<file path="src/rtl/fetch_pkg.sv">
// ---------------------------------------------------------------------------
// fetch_pkg
//   Shared definitions for the IF-stage instruction cache: the refill FSM
//   state encoding, the default cache geometry, and helpers that derive the
//   address field widths (word offset, set index, tag) from that geometry.
//   No ports; imported by fetch_icache_nway and icache_way.
// ---------------------------------------------------------------------------
package fetch_pkg;

  typedef enum logic {
    IC_IDLE = 1'b0,
    IC_MISS = 1'b1
  } ic_state_t;

  localparam int DEF_ADDR_W     = 32;
  localparam int DEF_WORD_W     = 32;
  localparam int DEF_LINE_WORDS = 4;
  localparam int DEF_SETS       = 8;
  localparam int DEF_WAYS       = 2;

  localparam int OFF_W = $clog2(DEF_LINE_WORDS);
  localparam int IDX_W = $clog2(DEF_SETS);
  localparam int TAG_W = DEF_ADDR_W - 2 - OFF_W - IDX_W;

  // The byte offset inside a word is always two bits wide, so whatever is
  // left above the word offset and set index is the tag.
  function automatic int calc_tag_w(input int addr_w, input int line_words, input int sets);
    return addr_w - 2 - $clog2(line_words) - $clog2(sets);
  endfunction

endpackage

</file>
<file path="src/rtl/icache_way.sv">
// ---------------------------------------------------------------------------
// icache_way
//   One way of the set-associative instruction cache. Holds a valid bit, a
//   tag and a full line for every set. Lookup is purely combinational; the
//   single write port installs a whole line with its tag and sets the valid
//   bit. clear_all drops every valid bit at once (cache flush).
// Ports
//   clk, rst         clock (rising edge) / async active-low reset of valid bits
//   rd_idx, rd_tag   set index and tag of the current fetch address
//   rd_off           word offset inside the line for the fetched word
//   match            set is valid and its tag equals rd_tag
//   word             word rd_off of the line stored at rd_idx
//   wr_en            install wr_line / wr_tag into set wr_idx
//   wr_idx, wr_tag   target set and tag of the refill
//   wr_line          refill line, word k at [k*WORD_W +: WORD_W]
//   clear_all        invalidate all sets
//   fill_valid       valid bit of set wr_idx (used for victim choice)
// ---------------------------------------------------------------------------
module icache_way
  import fetch_pkg::*;
#(
  parameter int WORD_W     = DEF_WORD_W,
  parameter int LINE_WORDS = DEF_LINE_WORDS,
  parameter int SETS       = DEF_SETS,
  parameter int OFF_BITS   = OFF_W,
  parameter int IDX_BITS   = IDX_W,
  parameter int TAG_BITS   = TAG_W
) (
  input  logic                         clk,
  input  logic                         rst,
  input  logic [IDX_BITS-1:0]          rd_idx,
  input  logic [TAG_BITS-1:0]          rd_tag,
  input  logic [OFF_BITS-1:0]          rd_off,
  output logic                         match,
  output logic [WORD_W-1:0]            word,
  input  logic                         wr_en,
  input  logic [IDX_BITS-1:0]          wr_idx,
  input  logic [TAG_BITS-1:0]          wr_tag,
  input  logic [WORD_W*LINE_WORDS-1:0] wr_line,
  input  logic                         clear_all,
  output logic                         fill_valid
);

  logic [SETS-1:0]              valid_q;
  logic [TAG_BITS-1:0]          tag_q  [SETS];
  logic [WORD_W*LINE_WORDS-1:0] line_q [SETS];
  logic [WORD_W-1:0]            line_words [LINE_WORDS];

  // Valid bits are the only state that must come out of reset clean. A
  // refill landing on the same edge as a flush still installs its line,
  // so the write is applied after the global clear.
  always_ff @(posedge clk or negedge rst) begin
    if (!rst) begin
      valid_q <= '0;
    end else begin
      if (clear_all) begin
        valid_q <= '0;
      end
      if (wr_en) begin
        valid_q[wr_idx] <= 1'b1;
      end
    end
  end

  // Tag and data storage carry no reset; a line is only ever read when
  // its valid bit is set, which guarantees it was written first.
  always_ff @(posedge clk) begin
    if (wr_en) begin
      tag_q[wr_idx]  <= wr_tag;
      line_q[wr_idx] <= wr_line;
    end
  end

  // Break the selected line into words so the offset can pick one
  // directly instead of computing a bit position.
  always_comb begin
    for (int k = 0; k < LINE_WORDS; k++) begin
      line_words[k] = line_q[rd_idx][k*WORD_W +: WORD_W];
    end
  end

  assign match      = valid_q[rd_idx] && (tag_q[rd_idx] == rd_tag);
  assign word       = line_words[rd_off];
  assign fill_valid = valid_q[wr_idx];

endmodule

</file>
<file path="src/rtl/fetch_icache_nway.sv">
// ---------------------------------------------------------------------------
// fetch_icache_nway
//   N-way (1 or 2) set-associative instruction cache for the IF stage.
//   Hits return the word in the same cycle. A miss latches the line address
//   and runs a blocking refill over a req/valid handshake; the refilled line
//   goes into the first invalid way, otherwise into the least recently used
//   way. flush invalidates the whole cache.
// Ports
//   clk, rst     clock (rising edge) / async active-low reset
//   req_valid    fetch request this cycle
//   address      byte address of the instruction
//   flush        invalidate all lines
//   instruction  fetched word, 0 when hit is low
//   hit          combinational hit (only in IDLE, never during flush)
//   stall        request not served this cycle, or refill in progress
//   mem_req      registered refill request, held until mem_valid
//   mem_addr     registered line-aligned refill address
//   mem_valid    one-cycle pulse carrying the refill line
//   mem_in       refill line, word k at [k*WORD_W +: WORD_W]
// ---------------------------------------------------------------------------
module fetch_icache_nway
  import fetch_pkg::*;
#(
  parameter int ADDR_W     = DEF_ADDR_W,
  parameter int WORD_W     = DEF_WORD_W,
  parameter int LINE_WORDS = DEF_LINE_WORDS,
  parameter int SETS       = DEF_SETS,
  parameter int WAYS       = DEF_WAYS
) (
  input  logic                         clk,
  input  logic                         rst,
  input  logic                         req_valid,
  input  logic [ADDR_W-1:0]            address,
  input  logic                         flush,
  output logic [WORD_W-1:0]            instruction,
  output logic                         hit,
  output logic                         stall,
  output logic                         mem_req,
  output logic [ADDR_W-1:0]            mem_addr,
  input  logic                         mem_valid,
  input  logic [WORD_W*LINE_WORDS-1:0] mem_in
);

  localparam int OFF_BITS = $clog2(LINE_WORDS);
  localparam int IDX_BITS = $clog2(SETS);
  localparam int TAG_BITS = calc_tag_w(ADDR_W, LINE_WORDS, SETS);
  localparam int LINE_LSB = 2 + OFF_BITS;

  ic_state_t             state_q;
  ic_state_t             state_d;
  logic [OFF_BITS-1:0]   rd_off;
  logic [IDX_BITS-1:0]   rd_idx;
  logic [TAG_BITS-1:0]   rd_tag;
  logic [IDX_BITS-1:0]   fill_idx;
  logic [TAG_BITS-1:0]   fill_tag;
  logic [WAYS-1:0]       way_match;
  logic [WAYS-1:0]       way_fill_valid;
  logic [WAYS-1:0]       way_wr;
  logic [WORD_W-1:0]     way_word [WAYS];
  logic [WORD_W-1:0]     hit_word;
  logic                  fill_now;
  logic                  start_miss;
  logic                  victim;
  logic [1:0]            unused_byte_sel;

  assign unused_byte_sel = address[1:0];

  assign rd_off   = address[LINE_LSB-1:2];
  assign rd_idx   = address[LINE_LSB +: IDX_BITS];
  assign rd_tag   = address[ADDR_W-1 -: TAG_BITS];
  assign fill_idx = mem_addr[LINE_LSB +: IDX_BITS];
  assign fill_tag = mem_addr[ADDR_W-1 -: TAG_BITS];

  assign fill_now = (state_q == IC_MISS) && mem_valid;

  // Every way sees the same lookup and the same refill line; only the
  // victim way gets the write enable.
  for (genvar w = 0; w < WAYS; w++) begin : g_way
    icache_way #(
      .WORD_W     (WORD_W),
      .LINE_WORDS (LINE_WORDS),
      .SETS       (SETS),
      .OFF_BITS   (OFF_BITS),
      .IDX_BITS   (IDX_BITS),
      .TAG_BITS   (TAG_BITS)
    ) u_way (
      .clk        (clk),
      .rst        (rst),
      .rd_idx     (rd_idx),
      .rd_tag     (rd_tag),
      .rd_off     (rd_off),
      .match      (way_match[w]),
      .word       (way_word[w]),
      .wr_en      (way_wr[w]),
      .wr_idx     (fill_idx),
      .wr_tag     (fill_tag),
      .wr_line    (mem_in),
      .clear_all  (flush),
      .fill_valid (way_fill_valid[w])
    );

    assign way_wr[w] = fill_now && (victim == 1'(w));
  end

  if (WAYS == 2) begin : g_lru
    logic [SETS-1:0] lru_q;

    // Victim for the pending refill: an empty way is always preferred,
    // way0 first; with both ways full the set's LRU bit decides.
    always_comb begin
      if (!way_fill_valid[0]) begin
        victim = 1'b0;
      end else if (!way_fill_valid[1]) begin
        victim = 1'b1;
      end else begin
        victim = lru_q[fill_idx];
      end
    end

    // The LRU bit names the way to evict next, so any access (hit or
    // refill) makes it point at the other way of that set.
    always_ff @(posedge clk or negedge rst) begin
      if (!rst) begin
        lru_q <= '0;
      end else if (fill_now) begin
        lru_q[fill_idx] <= ~victim;
      end else if (hit) begin
        lru_q[rd_idx] <= ~way_match[1];
      end
    end
  end else begin : g_direct
    assign victim = 1'b0;
  end

  // At most one way can match a given tag, so OR-ing the matching way's
  // word is enough to select it.
  always_comb begin
    hit_word = '0;
    for (int w = 0; w < WAYS; w++) begin
      if (way_match[w]) begin
        hit_word = way_word[w];
      end
    end
  end

  // State register of the refill FSM.
  always_ff @(posedge clk or negedge rst) begin
    if (!rst) begin
      state_q <= IC_IDLE;
    end else begin
      state_q <= state_d;
    end
  end

  // Next state and fetch-side outputs. Lookups only count in IDLE, and a
  // flush both hides the hit and postpones any miss to the next cycle.
  // While a refill is outstanding the fetch address is ignored.
  always_comb begin
    state_d     = state_q;
    hit         = 1'b0;
    stall       = 1'b0;
    instruction = '0;
    start_miss  = 1'b0;
    case (state_q)
      IC_IDLE: begin
        hit         = req_valid && !flush && (|way_match);
        instruction = hit ? hit_word : '0;
        stall       = req_valid && !hit;
        if (req_valid && !hit && !flush) begin
          start_miss = 1'b1;
          state_d    = IC_MISS;
        end
      end
      IC_MISS: begin
        stall = 1'b1;
        if (mem_valid) begin
          state_d = IC_IDLE;
        end
      end
      default: begin
        state_d = IC_IDLE;
      end
    endcase
  end

  // Refill request towards memory. The line address is captured when the
  // miss starts and held untouched until the line arrives, so memory sees
  // a stable request regardless of what the PC does meanwhile.
  always_ff @(posedge clk or negedge rst) begin
    if (!rst) begin
      mem_req  <= 1'b0;
      mem_addr <= '0;
    end else if (start_miss) begin
      mem_req  <= 1'b1;
      mem_addr <= {address[ADDR_W-1:LINE_LSB], {LINE_LSB{1'b0}}};
    end else if (fill_now) begin
      mem_req  <= 1'b0;
    end
  end

endmodule
</file>
<file path="config.mk">
export PLATFORM = ihp-sg13g2
export DESIGN_NAME = fetch_icache_nway
export DESIGN_NICKNAME = d
export VERILOG_FILES = /design/src/rtl/fetch_pkg.sv /design/src/rtl/icache_way.sv /design/src/rtl/fetch_icache_nway.sv
export SDC_FILE = /design/constraint.sdc
export NUM_CORES = 2
export LEC_CHECK = 0
export ABC_CLOCK_PERIOD_IN_PS = 2000
export BUFFER_PORTS_ARGS = -buffer_cell sg13g2_buf_2
export CAP_MARGIN = 10
export CORE_UTILIZATION = 46
export DETAILED_ROUTE_END_ITERATION = 12
export GPL_TIMING_DRIVEN = 0
export PLACE_DENSITY = 0.63
export SLEW_MARGIN = 40
export SYNTH_ARGS = -nofsm -noshare
export SYNTH_HDL_FRONTEND = slang
export SYNTH_HIERARCHICAL = 1
export SYNTH_SLANG_ARGS = --single-unit
</file>
<file path="constraint.sdc">
create_clock -name clk -period 2 [get_ports clk]
set_input_delay 0 -clock clk [delete_from_list [all_inputs] [get_ports clk]]
set_output_delay 0 -clock clk [all_outputs]
set_load 0.01 [all_outputs]
</file>
==> summary.txt <==
Final layout
  • Finished Layout Cells: 10.7k
  • Fillers: around 22k
  • Nets: 10.8k
  • Fraction of layout cells with a size suffix above 1: 0.124
  • Area grow syn2layout: 23.5%
  • Post-layout util: 0.570

Setup path
  • R2r setup slk: -490 ps
  • Worst setup SP type: primary input
  • Critical Path Sink Type: output pin
  • Critical Path RT: 2000 ps
  • WP data arrival: between 2000 and 3000 ps
  • Largest fanout on the critical path: 8
  • CP Class: in2out

STA
  • Hold Vio Cnt, Final: 0
  • Final period util: 1.48
  • Final Slew Violations: 0
  • Fin crit period: 2960 ps
  • Max Clk Rate: 338 MHz
  • Slew headroom: 0.680
  • Max-fanout violation count: 1
  • Worst-Margin Slew: between 800 and 900 ps
  • Hold_ws: ~190 ps
  • Final setup violating endpoints: approximately 2.2k
  • Clock Skew: ~17 ps
  • Fin worst setup slack: -957 ps
  • RSZ-0062 raised after global routing: true

Logic synthesis
  • Most used DFF post-synth: dfrbpq_1
  • Sequential fraction of the synthesis area: 0.579
  • #FFs+latches synth: 2502
  • YS warnings: 5
  • Syn Inst Count: 6997
  • Syn_area_per_cell: about 30 sq um
  • Post-Syn Area: around 210000 sq um
  • Netlist cell types: 36

Die
  • Horiz. Die Dim: 713 um
  • Well Taps: 0
  • Chip height: ~710 um
  • Initial Utilization: 0.462
  • # rows: between 150 and 200
  • I/O pin cnt: around 230
  • CORE AREA: 459000 sq um
  • Die ar.: about 510000 sq um

Global routing
  • Total track usage: 0.145
  • Vias in the first global route: 73.9k
  • GR Overflow Total: 0
  • Initial antenna violation count: 57
  • Largest net degree at the start of global routing: 17
  • Global-route wire length before repair: between 700000 and 800000 um

Place
  • DP HPWL: between 400000 and 500000 um
  • Pre-CTS WS: -3240 ps
  • Port buffer count: between 90 and 100
  • Dpl cells: approximately 10k
  • Routability cong.: 0.540

CTS
  • Root buffer cell: buf_16
  • Max Buffers Root-to-Sink: 4
  • Number of buffers created by CTS: ~390
  • Clock latency on the worst-skew pair: about 480 ps
  • CTS tree: built
  • Total clock sinks: between 2k and 3k
  • H-tree depth: 6
  • Clock-pin slew on the worst setup and hold paths: around 30 ps

Route
  • First DRT Iteration DRCs: 4803
  • Final WL: roughly 590000 um
  • Wire length per cell: around 55 um
  • Via/cell ratio: approximately 6.5
  • Post-route ant nets: 0
  • Vias: between 60k and 70k
  • DRC Markers: 0
  • Pre-antenna DRT Iters: 5

Hold path
  • Tightest Hold Check Type: in2reg

Job
  • Maxcap violations: 0

Outcome
  • Status: finished, violations left
  • Failing checks: max-fanout violations, negative setup slack

Power
  • P_leak: about 15000 nW
  • PD cells: slightly below 600 nW/um^2
  • VDD IR max: about 16 mV
synthesized netlist by cell type (all sizes together) (17+ instances only):
cell type	count	area [sq um]
nand2b	32	296
inv	18	98.0
nor2	49	359
a22oi	32	347
mux2	2635	47800
xnor2	19	276
nand3	17	154
dfrbpq	2502	123000
mux4	732	27900
xor2	31	450
o21ai	34	308
buf	814	10200
cells by family (layout without fill, tap and decap cells):
| logic type | Yosys count | in the layout | share of synthesized area |
|---|---|---|---|
| mux | 3367 | 3367 | 0.358 |
| flops | 2502 | 2502 | 0.579 |
| buf+inv | 832 | 2069 | 0.0486 |
| simple gates | 161 | 161 | 0.00744 |
| compound gates | 82 | 82 | 0.00388 |
| xor+xnor | 50 | 50 | 0.00343 |
| other cells | 3 | 2470 | 0.000103 |
worst max-delay path, cell delays in order:
cell     delay, ps
buf_2          100
buf_4          110
buf_8           80
buf_16          80
buf_4          200
buf_4          180
buf_4          250
buf_2          200
buf_1          430
mux4_1         270
mux4_1         200
mux2_1         150
a22oi_1        440
nor2_2         120
buf_2          110
layer usage:
layer	vias up	wire, um	track usage
Metal3	1715	279000	0.249
Metal2	34302	289000	0.326
Metal4	95	21900	0.00872
Metal5	-	2410	0.00183
Metal1	33767	-	-
state kept, by name, indices dropped and copies added, names as in the netlist:
register,flops
mem_req,1
g_lru.lru_q,8
mem_addr,28
g_way.u_way/line_q,2048
g_way.u_way/valid_q,16
g_way.u_way/tag_q,400
state_q,1
final cells by class:
type	count	area, sq um	share of cell area
flip-flops and latches	2502	123000	0.469
multi-input cells	3660	79000	0.302
clock buffers	401	18200	0.0696
tie cells	2452	17800	0.0681
plain buffers	812	12200	0.0465
repair buffers	836	11600	0.0442
inverters	18	116	0.000444
diodes	18	98.0	0.000375
clock inverters	2	10.9	0.0000416
cell usage in the layout (no fill, tap or decap), types with 5 or more instances in the layout:
| cell | instances |
|---|---|
| tiehi | 2448 |
| nand2_2 | 6 |
| buf_1 | 615 |
| mux4_1 | 732 |
| mux2_1 | 2623 |
| mux2_2 | 12 |
| buf_4 | 160 |
| antennanp | 18 |
| buf_8 | 265 |
| nand2b_1 | 31 |
| a21oi_1 | 9 |
| o21ai_1 | 34 |
| xor2_1 | 31 |
| buf_2 | 318 |
| nand2_1 | 8 |
| and3_1 | 6 |
| nor4_2 | 11 |
| inv_1 | 16 |
| nand4_1 | 7 |
| nand3_1 | 17 |
| nor2_1 | 23 |
| dfrbpq_1 | 2498 |
| buf_16 | 506 |
| a22oi_1 | 32 |
| xnor2_1 | 19 |
| nor2_2 | 26 |
| nand3b_1 | 5 |
| dlygate4sd3_1 | 185 |
worst paths after layout:
kind                                   from                            end  cells past startpoint
worst min register to register      mem_req                        mem_req                      2
worst min-delay path            address[26]                   mem_addr[26]                      3
max in group asynchronous               rst                   mem_addr[31]                      5
min in group asynchronous               rst                        mem_req                      3
worst max register to register  mem_addr[4]  g_way[0].u_way/line_q[0][127]                     17
worst max-delay path             address[4]                instruction[29]                     15
per-stage QoR:
stage	power, mW	area (sq um)	TNS, ps
2_1_floorplan	104	229000	0
3_3_place_gp	109	230000	-1082430
3_5_place_dp	110	234000	-2570330
4_1_cts	155	259000	-762050
5_1_grt	159	261000	-953290
6_report	156	261000	-593320
report_power, final:
group | total, mW | switching [mW] | internal, mW
clock | 44.8 | 15.6 | 29.2
combinational | 19.7 | 7.60 | 12.1
sequential | 91.1 | 4.84 | 86.3
total | 156 | 28.1 | 128
timing repair:
| action | in CTS | in global routing |
|---|---|---|
| resized for setup | 546 | 240 |
| pin swaps | 45 | 33 |
| hold buffers | 185 | 0 |
| setup buffers | 63 | 41 |
| setup endpoints to repair | 2533 | 2457 |
| endpoints found under the hold margin | 2124 | 0 |
No activity file was read; power rests on OpenSTA's default activity.
